**src/rtl/itrx_aib_phy_sync_filter_pkg.sv**
```systemverilog
// Shared types for the AIB sync/debounce filter: FSM state encoding and run-counter width.
package itrx_aib_phy_sync_filter_pkg;

    typedef enum logic [1:0] {
        ST_LO  = 2'b00,
        CHK_HI = 2'b01,
        ST_HI  = 2'b11,
        CHK_LO = 2'b10
    } state_t;

    localparam int CNT_W = 16;

endpackage

```
**src/rtl/itrx_aib_phy_bit_sync.sv**
```systemverilog
// Multi-flop level synchronizer; latency NUM_FLOPS cycles; no backpressure.
module itrx_aib_phy_bit_sync #(
    parameter int NUM_FLOPS = 2
) (
    input  logic clk,
    input  logic rst_n,
    input  logic i_d,
    output logic o_q
);

    logic [NUM_FLOPS-1:0] r_sync;

    always_ff @(posedge clk or negedge rst_n) begin
        if (!rst_n) begin
            r_sync <= '0;
        end else begin
            r_sync <= {r_sync[NUM_FLOPS-2:0], i_d};
        end
    end

    assign o_q = r_sync[NUM_FLOPS-1];

endmodule

```
**src/rtl/itrx_aib_phy_sync_filter.sv**
```systemverilog
// Synchronize + debounce a single async level; commit after NUM_FLOPS+DEBOUNCE_CYCLES edges.
// Emits registered rise/fall pulses and a saturating count of rejected excursions; no backpressure.
module itrx_aib_phy_sync_filter
    import itrx_aib_phy_sync_filter_pkg::*;
#(
    parameter int NUM_FLOPS       = 2,
    parameter int DEBOUNCE_CYCLES = 8,
    parameter int GLITCH_W        = 8
) (
    input  logic                clk,
    input  logic                rst,
    input  logic                din,
    input  logic                glitch_clr,
    output logic                dout,
    output logic                rise_pls,
    output logic                fall_pls,
    output logic [GLITCH_W-1:0] glitch_cnt
);

    localparam logic [CNT_W-1:0]    LP_LAST = CNT_W'(DEBOUNCE_CYCLES - 1);
    localparam logic [CNT_W-1:0]    LP_ONE  = CNT_W'(1);
    localparam logic [GLITCH_W-1:0] LP_GMAX = '1;
    localparam logic [GLITCH_W-1:0] LP_G1   = GLITCH_W'(1);

    logic                w_s;
    state_t              r_state, w_state;
    logic [CNT_W-1:0]    r_cnt, w_cnt;
    logic                r_dout, w_dout;
    logic                r_rise, w_rise;
    logic                r_fall, w_fall;
    logic [GLITCH_W-1:0] r_gcnt, w_gcnt;
    logic                w_glitch;

    itrx_aib_phy_bit_sync #(
        .NUM_FLOPS (NUM_FLOPS)
    ) u_sync (
        .clk   (clk),
        .rst_n (~rst),
        .i_d   (din),
        .o_q   (w_s)
    );

    always_ff @(posedge clk or posedge rst) begin
        if (rst) begin
            r_state <= ST_LO;
            r_cnt   <= '0;
            r_dout  <= 1'b0;
            r_rise  <= 1'b0;
            r_fall  <= 1'b0;
            r_gcnt  <= '0;
        end else begin
            r_state <= w_state;
            r_cnt   <= w_cnt;
            r_dout  <= w_dout;
            r_rise  <= w_rise;
            r_fall  <= w_fall;
            r_gcnt  <= w_gcnt;
        end
    end

    // The stable-state sample counts as the first of the DEBOUNCE_CYCLES run.
    always_comb begin
        w_state  = r_state;
        w_cnt    = r_cnt;
        w_dout   = r_dout;
        w_rise   = 1'b0;
        w_fall   = 1'b0;
        w_glitch = 1'b0;
        case (r_state)
            ST_LO: begin
                if (w_s) begin
                    if (DEBOUNCE_CYCLES == 1) begin
                        w_state = ST_HI;
                        w_dout  = 1'b1;
                        w_rise  = 1'b1;
                    end else begin
                        w_state = CHK_HI;
                        w_cnt   = LP_ONE;
                    end
                end
            end
            CHK_HI: begin
                if (w_s) begin
                    if (r_cnt == LP_LAST) begin
                        w_state = ST_HI;
                        w_dout  = 1'b1;
                        w_rise  = 1'b1;
                    end else begin
                        w_cnt = r_cnt + LP_ONE;
                    end
                end else begin
                    w_state  = ST_LO;
                    w_glitch = 1'b1;
                end
            end
            ST_HI: begin
                if (!w_s) begin
                    if (DEBOUNCE_CYCLES == 1) begin
                        w_state = ST_LO;
                        w_dout  = 1'b0;
                        w_fall  = 1'b1;
                    end else begin
                        w_state = CHK_LO;
                        w_cnt   = LP_ONE;
                    end
                end
            end
            CHK_LO: begin
                if (!w_s) begin
                    if (r_cnt == LP_LAST) begin
                        w_state = ST_LO;
                        w_dout  = 1'b0;
                        w_fall  = 1'b1;
                    end else begin
                        w_cnt = r_cnt + LP_ONE;
                    end
                end else begin
                    w_state  = ST_HI;
                    w_glitch = 1'b1;
                end
            end
            default: begin
                w_state = ST_LO;
            end
        endcase
    end

    // Clear takes effect before a same-cycle increment.
    always_comb begin
        w_gcnt = r_gcnt;
        if (w_glitch) begin
            if (glitch_clr) begin
                w_gcnt = LP_G1;
            end else if (r_gcnt != LP_GMAX) begin
                w_gcnt = r_gcnt + LP_G1;
            end
        end else if (glitch_clr) begin
            w_gcnt = '0;
        end
    end

    assign dout       = r_dout;
    assign rise_pls   = r_rise;
    assign fall_pls   = r_fall;
    assign glitch_cnt = r_gcnt;

endmodule

```
**config.mk**
```make
export PLATFORM = asap7
export DESIGN_NAME = itrx_aib_phy_sync_filter
export DESIGN_NICKNAME = d
export VERILOG_FILES = /design/src/rtl/itrx_aib_phy_sync_filter_pkg.sv /design/src/rtl/itrx_aib_phy_bit_sync.sv /design/src/rtl/itrx_aib_phy_sync_filter.sv
export SDC_FILE = /design/constraint.sdc
export NUM_CORES = 1
export LEC_CHECK = 0
export ABC_AREA = 1
export BUFFER_PORTS_ARGS = -buffer_cell BUFx2_ASAP7_75t_R
export CORE_MARGIN = 1.2
export CORE_UTILIZATION = 63
export CORNER = TC
export CTS_BUF_LIST = BUFx4_ASAP7_75t_R
export DETAILED_ROUTE_END_ITERATION = 8
export PLACE_DENSITY = 0.88
export SLEW_MARGIN = 20
export SYNTH_ARGS = -nofsm -noshare
export SYNTH_HDL_FRONTEND = slang
export SYNTH_SLANG_ARGS = --single-unit
```
**constraint.sdc**
```tcl
# times in ps, capacitances in fF
create_clock -name clk -period 355 [get_ports clk]
set_input_delay 53.25 -clock clk [delete_from_list [all_inputs] [get_ports clk]]
set_output_delay 53.25 -clock clk [all_outputs]
set_load 0.5 [all_outputs]
```
==> Word level (Yosys, flattened, before mapping) <==
Cells that the tools add are included.
W data, S select, Z words.
{ "word_totals": {"ff_bits": 31, "ramBits": 0, "in_bits": 4, "mem_bits_ro": 0, "output_inout_bits": 11, "mem_count": 0, "latchBits": 0} }
{ "classes": {"order_cmp": 0, "reduce_logical": 8, "shift": 0, "bitwise_logic": 0, "n_div": 0, "n_eq_ne": 13, "n_mux": 30, "n_addsub": 2, "mul": 0} }
{ "ops": {"columns": ["operator", "count"], "rows": [
  ["$mux W16", 5],
  ["$pmux W16 S4", 1],
  ["$mux W8", 4],
  ["$add A16 B1 Y16 const B", 1],
  ["$eq A16 B3 Y1 const B", 1],
  ["$mux W2", 6],
  ["$mux W1", 11],
  ["$add A8 B1 Y8 const B", 1],
  ["$ne A2 B2 Y1 const B", 4],
  ["$ne A8 B8 Y1 const B", 1],
  ["$pmux W2 S4", 1],
  ["$reduce_and A4 Y1", 2],
  ["$reduce_bool A2 Y1", 3],
  ["$reduce_and A5 Y1", 1],
  ["$eq A2 B2 Y1 const B", 2],
  ["$ne A2 B1 Y1 const B", 2],
  ["$pmux W1 S2", 2],
  ["$ne A3 B2 Y1 const B", 1],
  ["$ne A3 B3 Y1 const B", 1],
  ["$eq A2 B1 Y1 const B", 1],
  ["$logic_not A2 Y1", 1],
  ["$reduce_and A2 Y1", 1]
]} }

==> Longest topological paths before layout <==
Gate-level depths: netlist of the first run.
{ "logic_depth": {"word_depth": 4, "ltp_mapped": 8, "ltp_nobuf": 8} }

==> Hierarchy <==
Synthesis of the first run repeated with hierarchy kept, for this count alone.
{ "unflattened": {"hier_cells": 246, "hier_area_um2": 33.184} }
{ "by_module_without_submodules": {"columns": ["mod", "cells_per_inst", "area_per_inst_um2", "instances", "seq_area_each_um2"], "rows": [
  ["itrx_aib_phy_sync_filter", 241, 32.236, 1, 10.993],
  ["itrx_aib_phy_bit_sync", 5, 0.948, 1, 0.758]
]} }

==> Least setup slack after synthesis of the first run <==
No wires, ideal clock.
{ "synth_path": {"path_type": "register to register", "startpoint": "register r_cnt[2]", "endpoint": "register r_cnt[15]", "t_arrival_ps": 230.9, "setup_slack_ps": 99.2, "required_time_ps": 330.1, "stages_incl_launch_ff": 7, "period_less_slack_ps": 255.8, "n_path_buf": 0, "setup_ps": 24.9, "path_cell_list": "DFFASRHQNx1 NOR3x1 NAND2x1 NOR2x1 AOI21x1 NAND2x1 OAI21x1"} }
{ "synth_between": {"elab_chain_cells": 4, "elab_cells_between_ends": 6, "classes_between": "add/sub (1); eq/ne (1); mux (4)"} }
{ "synth_lines": {"columns": ["item", "line", "text"], "rows": [
  ["from (decl)", "itrx_aib_phy_sync_filter.sv:27", "logic [CNT_W-1:0] r_cnt, w_cnt;"],
  ["from (signal assigned)", "itrx_aib_phy_sync_filter.sv:53", "r_cnt <= w_cnt;"],
  ["$add A16 B1 Y16 or $eq A16 B3 Y1 (tied branches)", null, null],
  ["$mux W16 (*)", "itrx_aib_phy_sync_filter.sv:84, itrx_aib_phy_sync_filter.sv:110", null],
  ["$mux W16 (on tied branches)", "itrx_aib_phy_sync_filter.sv:109, itrx_aib_phy_sync_filter.sv:83", null],
  ["$pmux W16 S4 (*)", "itrx_aib_phy_sync_filter.sv:69", "case (r_state)"]
]} }
Every way passes the cells marked *; elsewhere a longest branch is shown, timed or not. The select of a mux whose other input is x is not followed.
A chain may end at the register's enable or synchronous reset.

==> Worst setup path in the final report of the first run <==
{ "layout_path": {"startpoint": "register r_cnt[2]", "endpoint": "register r_cnt[12]"} }
Same word-level chain as after synthesis.

==> results.txt, run 1 <==
----------------------------------------------------
[Layout]
  Area added between synthesis and finish ... 12.6%
  Leading cell type in the layout, fill and taps excluded ... NAND2x1_ASAP7_75t_R
  Number of nets in the layout ... 314
  Antenna cells ... 0
  Count of placed standard cells in the final layout, fillers left out ... 363
  Commonest cells after routing, fill and taps aside ... 52 x NAND2x1_ASAP7_75t_R, 39 x NOR2x1_ASAP7_75t_R, 39 x INVx1_ASAP7_75t_R, 31 x DFFASRHQNx1_ASAP7_75t_R, 31 x TIEHIx1_ASAP7_75t_R
  Share of cells above drive strength 1 ... 17.0%

[Critical path]
  Arrival time of data at the critical path endpoint ... 312 ps
  Nature of the critical path endpoint ... flip-flop
  Type of the setup path with the least slack ... flip-flop to flip-flop
  Critical Path RT ... 392 ps
  Critical Path Start Type ... flip-flop
  Highest net fanout along the worst path ... 5
  Worst reg2reg setup slack ... 80 ps

[Synth]
  Avg Inst Size Synth ... 0.129 um2
  Number of standard cells after synthesis ... 261
  Synth warnings ... 1
  Synthesized flop and latch total ... 31
  Total standard cell area after synthesis ... 33.8 um2
  Post-synth cell types ... 26
  Sequential element share of the synthesized area ... 34.8%

[Clocking]
  Post_cts resized ... 0
  TritonCTS sink count ... 31
  TritonCTS clock tree ... done
  Number of buffers inserted by hold repair at cts ... 1
  TritonCTS Buffers ... 5
  Clock latency at the later pin of the worst-skew pair ... 55 ps
  Depth of the CTS H-tree ... 2
  Post-CTS repair timing setup buffer count ... 0
  Cell chosen for the clock root ... BUFx4_ASAP7_75t_R
  Buffer levels on the longest clock path ... 2
  Clock-pin transition on the worst setup and hold timing paths ... 20 ps

[Global routing]
  Number of global-route vias before repair ... 2051
  Remaining global-route overflow ... 0
  Largest net degree at the start of global routing ... 32
  GRT Overall Usage ... 6.85%
  Wire length of the first global-routing pass ... 868 um

[Drt]
  M3 wire length ... 261 um
  Via count ... 2153
  Final WL ... 498 um
  Avg Vias per Cell ... 5.93
  M4 wirelength from detailed routing ... 33 um
  Uppermost layer routed ... M5
  First-pass iteration count of the detailed router ... 3
  Per-cell routed wire length ... 1.37 um
  Initial detailed-routing violation count ... 38
  DRC viols ... 0
  Count of nets left with antenna violations after detail routing ... 0
  M2 routed wirelength after detailed routing ... 195 um

[Run]
  Number of maximum-capacitance violations ... 0

[Floorplanning]
  I/O pins ... 15
  Initial cell density of the core ... 66.5%
  Die outline height ... 9.72 um
  # rows ... 26
  Die extent in x ... 9.72 um
  Die area ... 94.5 um2
  Area of the core ... 50.8 um2

[Status]
  Status ... complete, no violations

[STA]
  Tcrit/Tclk final ... 77.4%
  Endpoints failing setup ... 0
  Highest clock rate ... 3640 MHz
  Tightest Pin Transition ... 95.5 ps
  Time the worst path needs with I/O delays and setup ... 275 ps
  Setup TNS ... 0 ps
  Number of endpoints with negative hold slack in the final report ... 0
  Worst max-slew margin expressed relative to the limit ... 70.1%
  Setup repair after global routing missed its margin ... false
  Setup Skew ... 3.35 ps
  Worst hold slack after final layout ... 14.7 ps
  Fin. max-slew vios ... 0
  Final worst-path setup slack ... 80.2 ps

[Power and ir drop]
  Peak ir drop on the vdd network ... 2.12 mV
  Leakage ... 26.3 nW
  PD cells ... 6640 nW/um2

[Min path]
  Class of the worst hold path ... input port to flip-flop

[Place]
  Half-perimeter wire length of the detailed placement result ... 399 um
  Gpl congestion ... 0.540
  Port Buf Inserts ... 14
  Worst slack after detailed placement ... 81.3 ps
  Number of placed instances with taps included ... 354

----------------------------------------------------
power by group:
part | total, mW | switching [mW] | internal (mW)
logic | 0.0956 | 0.0635 | 0.0321
clock network | 0.0662 | 0.0380 | 0.0282
registers | 0.0908 | 0.0134 | 0.0774
cell families (layout without fill, tap and decap cells):
logic type,Yosys count,count (layout),synth area share (%)
buf+inv,49,69,7.64
other cells,1,31,0.130
compound gates,43,43,14.1
xor+xnor,6,6,2.85
flops,31,31,34.8
simple gates,131,131,40.5
registers in the layout (all words and copies together), names as in the netlist:
signal,flops
r_state,2
dout,1
r_cnt,16
u_sync.r_sync,2
glitch_cnt,8
fall_pls,1
rise_pls,1
cells in the mapped netlist:
master                   number  area [um2]
AND2x2_ASAP7_75t_R            7       0.612
AND2x4_ASAP7_75t_R            1       0.146
AND3x1_ASAP7_75t_R            2       0.175
AND4x1_ASAP7_75t_R            2       0.204
AO21x1_ASAP7_75t_R            8       0.700
AOI21x1_ASAP7_75t_R           6       0.700
BUFx3_ASAP7_75t_R             4       0.350
BUFx6f_ASAP7_75t_R            2       0.292
DFFASRHQNx1_ASAP7_75t_R      31        11.8
INVx1_ASAP7_75t_R            39        1.71
INVx2_ASAP7_75t_R             4       0.233
NAND2x1_ASAP7_75t_R          52        4.55
NAND2x2_ASAP7_75t_R           3       0.437
NAND3x1_ASAP7_75t_R           8        1.28
NAND3x2_ASAP7_75t_R           2       0.583
NOR2x1_ASAP7_75t_R           39        3.41
NOR2x2_ASAP7_75t_R            1       0.146
NOR3x1_ASAP7_75t_R            9        1.44
NOR3x2_ASAP7_75t_R            1       0.292
OA21x2_ASAP7_75t_R            2       0.204
OAI21x1_ASAP7_75t_R          27        3.15
OR3x1_ASAP7_75t_R             1      0.0875
OR4x1_ASAP7_75t_R             3       0.306
TIEHIx1_ASAP7_75t_R           1      0.0437
XNOR2x2_ASAP7_75t_R           2       0.321
XOR2x2_ASAP7_75t_R            4       0.642
area by class of cell:
type | instances | area, um2
Multi-Input combinational cell | 180 | 19.4
Fill cell | 291 | 12.8
Sequential cell | 31 | 11.8
Inverter | 43 | 1.94
Tap cell | 52 | 1.52
Timing Repair Buffer | 18 | 1.36
Tie cell | 31 | 1.36
Clock buffer | 5 | 0.510
Clock inverter | 3 | 0.204
final timing paths:
check	startpoint	end	depth (start not counted)
setup / recovery	r_cnt[2]	r_cnt[12]	6
hold / removal	din	u_sync.r_sync[0]	2
setup reg to reg	r_cnt[2]	r_cnt[12]	6
hold reg to reg	u_sync.r_sync[0]	u_sync.r_sync[1]	1
max in group asynchronous	rst	r_cnt[10]	3
min in group asynchronous	rst	glitch_cnt[4]	3
metrics by stage:
stage                     instance area, um2  util (%)  power (mW)
after floorplan                         35.1         -       0.180
after global placement                  37.2      73.3       0.187
after detailed placement                37.2      73.3       0.188
after CTS                               38.0      74.9       0.253
after global routing                    38.0      74.9       0.263
final                                   38.0      74.9       0.253
layer usage:
layer  global-route usage (%)  vias up
M1                          -      872
M2                       14.6     1193
M3                       14.3       76
M4                       2.56       12
M5                       1.61        0
M6                          0        0
M7                          0        -
worst max-delay path, stage by stage (launching register included):
cell and delay (ps):
DFFASRHQNx1_ASAP7_75t_R 84, NOR3x1_ASAP7_75t_R 42, NAND2x1_ASAP7_75t_R 37, NOR2x1_ASAP7_75t_R 27
AOI21x1_ASAP7_75t_R 35, NAND2x1_ASAP7_75t_R 21, NAND2x2_ASAP7_75t_R 12
No activity file was read; power rests on OpenSTA's default activity.
==> run 2: changes to the inputs <==
--- a/config.mk
+++ b/config.mk
@@ -5,14 +5,14 @@
 export SDC_FILE = /design/constraint.sdc
 export NUM_CORES = 1
 export LEC_CHECK = 0
-export ABC_AREA = 1
+export ABC_AREA = 0
 export BUFFER_PORTS_ARGS = -buffer_cell BUFx2_ASAP7_75t_R
 export CORE_MARGIN = 1.2
-export CORE_UTILIZATION = 63
+export CORE_UTILIZATION = 55
 export CORNER = TC
 export CTS_BUF_LIST = BUFx4_ASAP7_75t_R
 export DETAILED_ROUTE_END_ITERATION = 8
-export PLACE_DENSITY = 0.88
+export PLACE_DENSITY = 0.83
 export SLEW_MARGIN = 20
 export SYNTH_ARGS = -nofsm -noshare
 export SYNTH_HDL_FRONTEND = slang
==> constraint.sdc (replaced) <==
# times in ps, capacitances in fF
create_clock -name clk -period 230 [get_ports clk]
set_input_delay 34.5 -clock clk [delete_from_list [all_inputs] [get_ports clk]]
set_output_delay 34.5 -clock clk [all_outputs]
set_load 0.5 [all_outputs]
==> run 2 against run 1 <==
The run now ends with negative setup slack unresolved. Clock power grew 71%. Die area decreased by 10%. Via count grew 12%. Sequential power increased by 37%. Critical path depth fell by 1. Largest cell class unchanged.
==> results.txt, run 2 <==
----------------------------------------------------
[Status]
  Status ... complete, but fails checks (was complete, no violations)
  Violated checks ... negative setup slack

[Synth]
  Post-synth cell types ... 27 (was 26)
  Count leader, synth ... INVx1_ASAP7_75t_R (was NAND2x1_ASAP7_75t_R)
  Fraction of post-synthesis cell area in the top cell type by area ... 46.0% (was 34.8%)
  Synth warnings ... 1 (unchanged)
  Commonest cells in the netlist ... 32 x INVx1_ASAP7_75t_R, 31 x DFFASRHQNx1_ASAP7_75t_R, 12 x OR3x1_ASAP7_75t_R (was 52 x NAND2x1_ASAP7_75t_R, 39 x INVx1_ASAP7_75t_R, 39 x NOR2x1_ASAP7_75t_R)
  Sequential element share of the synthesized area ... 46.0% (was 34.8%)
  Top cells by area, synth ... DFFASRHQNx1_ASAP7_75t_R 46%, INVx1_ASAP7_75t_R 5.5%, AOI21x1_ASAP7_75t_R 4.6%, OR3x1_ASAP7_75t_R 4.1%, AND3x1_ASAP7_75t_R 3.8% (was DFFASRHQNx1_ASAP7_75t_R 35%, NAND2x1_ASAP7_75t_R 13%, NOR2x1_ASAP7_75t_R 10%, OAI21x1_ASAP7_75t_R 9.3%, INVx1_ASAP7_75t_R 5.1%)
  Asr flop ratio synth ... 100% (unchanged)
  Avg Inst Size Synth ... 0.140 um2 (was 0.129 um2)
  Synthesized flop and latch total ... 31 (unchanged)
  Synth Flop Type ... DFFASRHQNx1_ASAP7_75t_R (unchanged)
  Number of standard cells after synthesis ... 182 (was 261)
  Cell type with the highest aggregate area in the netlist ... DFFASRHQNx1_ASAP7_75t_R (unchanged)
  Total standard cell area after synthesis ... 25.5 um2 (was 33.8 um2)

[Global routing]
  Largest net degree at the start of global routing ... 32 (unchanged)
  Wire length of the first global-routing pass ... 1.13 mm (was 868 um)
  Number of global-route vias before repair ... 2212 (was 2051)
  Remaining global-route overflow ... 0 (unchanged)
  GRT Overall Usage ... 10.6% (was 6.85%)

[Layout]
  Max FFs per register ... 16 (unchanged)
  Antenna cells ... 0 (unchanged)
  Share of cells above drive strength 1 ... 45.6% (was 17.0%)
  Commonest cells after routing, fill and taps aside ... 63 x BUFx3_ASAP7_75t_R, 31 x DFFASRHQNx1_ASAP7_75t_R, 31 x TIEHIx1_ASAP7_75t_R, 30 x INVx1_ASAP7_75t_R, 16 x BUFx2_ASAP7_75t_R (was 52 x NAND2x1_ASAP7_75t_R, 39 x NOR2x1_ASAP7_75t_R, 39 x INVx1_ASAP7_75t_R, 31 x DFFASRHQNx1_ASAP7_75t_R, 31 x TIEHIx1_ASAP7_75t_R)
  Number of nets in the layout ... 308 (was 314)
  Most flops, register ... r_cnt (unchanged)
  Area added between synthesis and finish ... 48.4% (was 12.6%)
  Leading cell type in the layout, fill and taps excluded ... BUFx3_ASAP7_75t_R (was NAND2x1_ASAP7_75t_R)

[STA]
  Tcrit/Tclk final ... 118% (was 77.4%)
  Number of endpoints with negative hold slack in the final report ... 0 (unchanged)
  Setup Skew ... 3.83 ps (was 3.35 ps)
  Fin. max-slew vios ... 0 (unchanged)
  Setup repair after global routing missed its margin ... true (was false)
  Endpoints failing setup ... 28 (was 0)
  Final worst-path setup slack ... -42.1 ps (was 80.2 ps)
  Setup TNS ... -701 ps (was 0 ps)
  Time the worst path needs with I/O delays and setup ... 272 ps (was 275 ps)
  Worst max-slew margin expressed relative to the limit ... 69.4% (was 70.1%)
  Tightest Pin Transition ... 98.0 ps (was 95.5 ps)
  Highest clock rate ... 3680 MHz (was 3640 MHz)

[Critical path]
  Critical Path RT ... 280 ps (was 392 ps)
  CP max-delay cell ... DFFASRHQNx1_ASAP7_75t_R (unchanged)
  Type of the setup path with the least slack ... flip-flop to flip-flop (unchanged)
  Largest incremental delay on the critical path ... 64 ps (was 84 ps)
  Worst path buffer plus inverter count ... 0 (unchanged)
  Highest net fanout along the worst path ... 4 (was 5)
  Cell Chain, Critical Path ... OR5x1 -> OR4x1 -> OR2x2 -> OA211x2 -> AO221x2 (was NOR3x1 -> NAND2x1 -> NOR2x1 -> AOI21x1 -> NAND2x1 -> NAND2x2)
  Arrival time of data at the critical path endpoint ... 322 ps (was 312 ps)
  Critical path's top delay family ... simple AND/OR/NAND/NOR gates (unchanged)
  Critical Path Start Type ... flip-flop (unchanged)
  Nature of the critical path endpoint ... flip-flop (unchanged)

[Clocking]
  Cell chosen for the clock root ... BUFx4_ASAP7_75t_R (unchanged)
  Depth of the CTS H-tree ... 2 (unchanged)
  Buffer levels on the longest clock path ... 2 (unchanged)
  TritonCTS Buffers ... 5 (unchanged)
  TritonCTS clock tree ... done (unchanged)
  TritonCTS sink count ... 31 (unchanged)
  Clock latency at the later pin of the worst-skew pair ... 56 ps (was 55 ps)
  Clock-pin transition on the worst setup and hold timing paths ... 20 ps (about the same)

[Floorplanning]
  Die area ... 84.9 um2 (was 94.5 um2)
  Die outline height ... 9.21 um (was 9.72 um)
  Die extent in x ... 9.21 um (was 9.72 um)
  # rows ... 24 (was 26)
  Area of the core ... 43.7 um2 (was 50.8 um2)
  I/O pins ... 15 (unchanged)
  Initial cell density of the core ... 58.4% (was 66.5%)

[Drt]
  DRC viols ... 0 (unchanged)
  First-pass iteration count of the detailed router ... 4 (was 3)
  Per-cell routed wire length ... 2.09 um (was 1.37 um)
  Initial detailed-routing violation count ... 56 (was 38)
  Via count ... 2421 (was 2153)
  Final WL ... 739 um (was 498 um)
  Avg Vias per Cell ... 6.86 (was 5.93)
  Count of nets left with antenna violations after detail routing ... 0 (unchanged)

[Power and ir drop]
  PD cells ... 10900 nW/um2 (was 6640 nW/um2)
  Peak ir drop on the vdd network ... 3.47 mV (was 2.12 mV)
  Leakage ... 35.1 nW (was 26.3 nW)

[Place]
  Half-perimeter wire length of the detailed placement result ... 369 um (was 399 um)
  Worst slack after detailed placement ... -37.4 ps (was 81.3 ps)
  Port Buf Inserts ... 14 (unchanged)
  Gpl congestion ... 0.535 (was 0.540)

[Min path]
  Class of the worst hold path ... input port to flip-flop (unchanged)

[Run]
  Number of maximum-capacitance violations ... 0 (unchanged)

----------------------------------------------------
run 2: final timing paths:
kind / start / endpoint / slack (ps) / cells past startpoint
max: r_cnt[0] / r_cnt[12] / -42 / 5
min in group asynchronous: rst / u_sync.r_sync[1] / 9 / 3
min reg2reg: u_sync.r_sync[0] / u_sync.r_sync[1] / 50 / 1
max reg2reg: r_cnt[0] / r_cnt[12] / -42 / 5
max in group asynchronous: rst / glitch_cnt[4] / 190 / 3
min: glitch_clr / glitch_cnt[4] / 5 / 2
run 2: layout make-up:
class,instances,area (um2)
inverters,32,1.44
multi-input cells,113,12.8
tie cells,31,1.36
repair buffers,90,8.40
flip-flops and latches,31,11.8
clock buffers,7,0.714
well taps,48,1.40
fillers,143,5.86
clock inverters,1,0.0583
run 2: power by group:
part | internal, mW | leakage [nW] | switching [mW] | total [mW]
registers | 0.116 | 4.65 | 0.00760 | 0.124
clock network | 0.0556 | 0.887 | 0.0572 | 0.113
logic | 0.0917 | 29.6 | 0.0831 | 0.175
total | 0.263 | 35.1 | 0.148 | 0.411
run 2: layer usage:
layer  share of wire (%)  wire length, um  track usage [%]
M7                     0                0                0
M4                    12               90             2.79
M3                    53              395             23.4
M6                  0.14                1                0
M2                    30              225             21.4
M5                   3.4               25             3.44
run 2: kinds of logic (layout without fill, tap and decap cells):
| logic type | after synthesis | after routing | share of synthesized area [%] |
|---|---|---|---|
| AO/OA/AOI/OAI | 45 | 46 | 21.3 |
| XOR/XNOR | 5 | 5 | 3.14 |
| buffers and inverters | 38 | 130 | 7.20 |
| flip-flops | 31 | 31 | 46.0 |
| other | 1 | 31 | 0.171 |
| AND/OR/NAND/NOR | 62 | 62 | 22.2 |
run 2: per-stage QoR:
step           area [um2]  instances  hold slack [ps]  util, %  power [mW]
2_1_floorplan        27.1        212             24.1        -       0.209
3_3_place_gp         32.8        313             39.9     75.1       0.249
3_5_place_dp         32.8        313             40.6     75.1       0.251
4_1_cts              37.0        347            0.238     84.5       0.389
5_1_grt              37.9        353             3.85     86.6       0.420
6_report             37.9        353             4.60     86.6       0.411
run 2: repair_timing:
item,4_1_cts,5_1_grt
endpoints found under the setup margin,27,28
gates resized for setup,22,7
hold buffers,2,0
pin swaps,29,19
gates cloned,1,0
hold endpoints to repair,1,0
setup buffers,23,7
==> run 3: changes to the inputs <==
==> constraint.sdc (replaced) <==
# times in ps, capacitances in fF
create_clock -name clk -period 230 [get_ports clk]
set_input_delay 23 -clock clk [delete_from_list [all_inputs] [get_ports clk]]
set_output_delay 23 -clock clk [all_outputs]
set_load 0.5 [all_outputs]
==> run 3 against run 2 <==
The flow still finishes with violations (negative setup slack). Combinational power barely moved. Register-to-register slack better by 2 ps. Clock skew is 0.77 ps lower. Sequential cell count stayed put. Maximum frequency increased by 0.76%. First-iteration DRC count decreased by 8.9%. Sequential share of layout area hardly changed. Total power about the same. Clock power about the same.
==> results.txt, run 3 (synthesis gave the netlist of run 2 again) <==
----------------------------------------------------
[Status]
  Status ... complete, but fails checks (unchanged)
  Violated checks ... negative setup slack (unchanged)

[Floorplanning]
  Die extent in x ... 9.21 um (unchanged)
  Die outline height ... 9.21 um (unchanged)
  Area of the core ... 43.7 um2 (unchanged)
  Die area ... 84.9 um2 (unchanged)
  Initial cell density of the core ... 58.4% (unchanged)
  I/O pins ... 15 (unchanged)
  # rows ... 24 (unchanged)

[Place]
  Port Buf Inserts ... 14 (unchanged)
  Number of placed instances with taps included ... 313 (unchanged)
  Worst slack after detailed placement ... -37.4 ps (unchanged)
  Half-perimeter wire length of the detailed placement result ... 369 um (unchanged)
  DP Area ... 32.8 um2 (unchanged)
  Gpl congestion ... 0.535 (unchanged)

[Global routing]
  Largest net degree at the start of global routing ... 32 (unchanged)
  Wire length of the first global-routing pass ... 1.08 mm (was 1.13 mm)
  M4 global-route usage ... 2.31% (was 2.79%)
  M2 track demand over resource ... 20.5% (was 21.4%)
  Most congested layer reported by global routing ... M3 (unchanged)
  Remaining global-route overflow ... 0 (unchanged)
  Number of global-route vias before repair ... 2165 (was 2212)
  GRT Overall Usage ... 9.86% (was 10.6%)
  Fraction of M3 tracks used by global routing ... 21.6% (was 23.4%)

[STA]
  Tcrit/Tclk final ... 117% (was 118%)
  Time the worst path needs with I/O delays and setup ... 270 ps (was 272 ps)
  Setup Skew ... 3.06 ps (was 3.83 ps)
  Tightest Pin Transition ... 106 ps (was 98.0 ps)
  Highest clock rate ... 3700 MHz (was 3680 MHz)
  Final worst-path setup slack ... -40.0 ps (was -42.1 ps)
  Number of endpoints with negative hold slack in the final report ... 0 (unchanged)
  Setup repair after global routing missed its margin ... true (unchanged)
  Worst max-slew margin expressed relative to the limit ... 67.0% (was 69.4%)
  Endpoints failing setup ... 27 (was 28)
  Fin. max-slew vios ... 0 (unchanged)

[Critical path]
  Nature of the critical path endpoint ... flip-flop (unchanged)
  Worst reg2reg setup slack ... -40 ps (was -42 ps)
  Highest net fanout along the worst path ... 6 (was 4)
  Critical Path RT ... 269 ps (was 280 ps)
  Critical Path Start Type ... flip-flop (unchanged)
  Arrival time of data at the critical path endpoint ... 309 ps (was 322 ps)
  Type of the setup path with the least slack ... flip-flop to flip-flop (unchanged)

[Drt]
  DRC viols ... 0 (unchanged)
  Avg Vias per Cell ... 6.97 (was 6.86)
  Via count ... 2469 (was 2421)
  Per-cell routed wire length ... 2.25 um (was 2.09 um)
  First-pass iteration count of the detailed router ... 4 (unchanged)
  Initial detailed-routing violation count ... 51 (was 56)
  Final WL ... 795 um (was 739 um)
  Count of nets left with antenna violations after detail routing ... 0 (unchanged)

[Layout]
  Antenna cells ... 0 (unchanged)
  Share of cells above drive strength 1 ... 46.1% (was 45.6%)
  Area added between synthesis and finish ... 48.3% (was 48.4%)
  Final instance area ... 37.9 um2 (about the same)
  Leading cell type in the layout, fill and taps excluded ... BUFx3_ASAP7_75t_R (unchanged)
  Most flops, register ... r_cnt (unchanged)
  Commonest cells after routing, fill and taps aside ... 63 x BUFx3_ASAP7_75t_R, 31 x DFFASRHQNx1_ASAP7_75t_R, 31 x TIEHIx1_ASAP7_75t_R, 27 x INVx1_ASAP7_75t_R, 17 x BUFx2_ASAP7_75t_R (was 63 x BUFx3_ASAP7_75t_R, 31 x DFFASRHQNx1_ASAP7_75t_R, 31 x TIEHIx1_ASAP7_75t_R, 30 x INVx1_ASAP7_75t_R, 16 x BUFx2_ASAP7_75t_R)
  Filler cells ... 137 (was 143)
  Number of nets in the layout ... 309 (was 308)
  Count of placed standard cells in the final layout, fillers left out ... 354 (was 353)
  Max FFs per register ... 16 (unchanged)

[Clocking]
  Depth of the CTS H-tree ... 2 (unchanged)
  TritonCTS Buffers ... 5 (unchanged)
  Buffer levels on the longest clock path ... 2 (unchanged)
  TritonCTS sink count ... 31 (unchanged)
  TritonCTS clock tree ... done (unchanged)
  Clock-pin transition on the worst setup and hold timing paths ... 21 ps (was 20 ps)
  Clock latency at the later pin of the worst-skew pair ... 55 ps (was 56 ps)
  Cell chosen for the clock root ... BUFx4_ASAP7_75t_R (unchanged)

[Power and ir drop]
  P_sw ... 149 uW (was 148 uW)
  Peak ir drop on the vdd network ... 3.19 mV (was 3.47 mV)
  Comb power frac ... 42.6% (was 42.5%)
  Power Internal ... 262 uW (was 263 uW)
  Fraction of power spent switching nets ... 36.3% (was 36.0%)
  PD cells ... 10900 nW/um2 (about the same)
  Part of the power in registers ... 30.0% (about the same)
  Leakage ... 35.1 nW (about the same)
  Clk pwr share ... 27.4% (about the same)

[Min path]
  Class of the worst hold path ... input port to async pin (was input port to flip-flop)

[Run]
  Number of maximum-capacitance violations ... 0 (unchanged)

----------------------------------------------------
[run 3: cell types whose count changed in the layout (fill, tap and decap cells not counted), moves of 2 or more]
| cell | previous run | this run |
|---|---|---|
| AND4x1_ASAP7_75t_R | 2 | 4 |
| INVx1_ASAP7_75t_R | 30 | 27 |
| INVx2_ASAP7_75t_R | 2 | 5 |
| AND4x2_ASAP7_75t_R | 3 | 1 |
[run 3: path summary, 6_finish.rpt]
path	from	cells after the start	end
max	r_cnt[1]	7	r_cnt[1]
min	rst	3	r_state[1]
max reg2reg	r_cnt[1]	7	r_cnt[1]
min reg2reg	u_sync.r_sync[0]	1	u_sync.r_sync[1]
max in group asynchronous	rst	3	r_cnt[4]
min in group clk	din	3	u_sync.r_sync[0]
[run 3: per-layer routing]
metal / share of wire, % / wire length, um / vias up
M6: 0 / 0 / 0
M2: 28 / 225 / 1333
M3: 56 / 445 / 263
M7: 0 / 0 / -
M1: - / - / 844
M4: 12 / 98 / 29
M5: 3.3 / 26 / 0
[run 3: worst max-delay path: stages (launching register included)]
cell and delay, ps:
DFFASRHQNx1_ASAP7_75t_R 67, BUFx3_ASAP7_75t_R 26, OR3x1_ASAP7_75t_R 33, NOR2x1_ASAP7_75t_R 27
BUFx3_ASAP7_75t_R 26, AO31x2_ASAP7_75t_R 30, AO21x1_ASAP7_75t_R 21, AO22x1_ASAP7_75t_R 23
[run 3: cell type report]
cell class                      instances  area, um2  share of cell area [%]
Inverter                               32       1.49                    3.93
Sequential cell                        31       11.8                    31.0
Clock buffer                            7      0.714                    1.89
Clock inverter                          1     0.0583                   0.154
Timing Repair Buffer                   91       8.47                    22.4
Multi-Input combinational cell        113       12.6                    33.3
Tap cell                               48       1.40                    3.70
Tie cell                               31       1.36                    3.58
[run 3: stage by stage]
step	setup TNS, ps	utilization, %	hold slack [ps]	total power, mW
6_report	-707	86.6	0.421	0.411
5_1_grt	-777	86.6	-1.09	0.418
4_1_cts	-476	84.7	2.16	0.390
3_5_place_dp	-696	75.1	29.1	0.251
3_3_place_gp	-633	75.1	28.4	0.249
2_1_floorplan	-517	-	12.6	0.209
[run 3: what timing repair did]
item,CTS,global route
hold buffers,3,0
cloned,1,0
setup endpoints to repair,27,28
pin swaps,29,24
resized for setup,22,7
endpoints found under the hold margin,4,0
setup buffers,23,6
[run 3: power by group through the flow]
| stage | sequential, mW | combinational, mW | clock, mW |
|---|---|---|---|
| 2_1_floorplan | 0.131 | 0.0784 | 0 |
| 3_3_place_gp | 0.126 | 0.123 | 0 |
| 3_5_place_dp | 0.126 | 0.125 | 0 |
| 4_1_cts | 0.123 | 0.157 | 0.110 |
| 5_1_grt | 0.124 | 0.179 | 0.116 |
| 6_report | 0.123 | 0.175 | 0.113 |
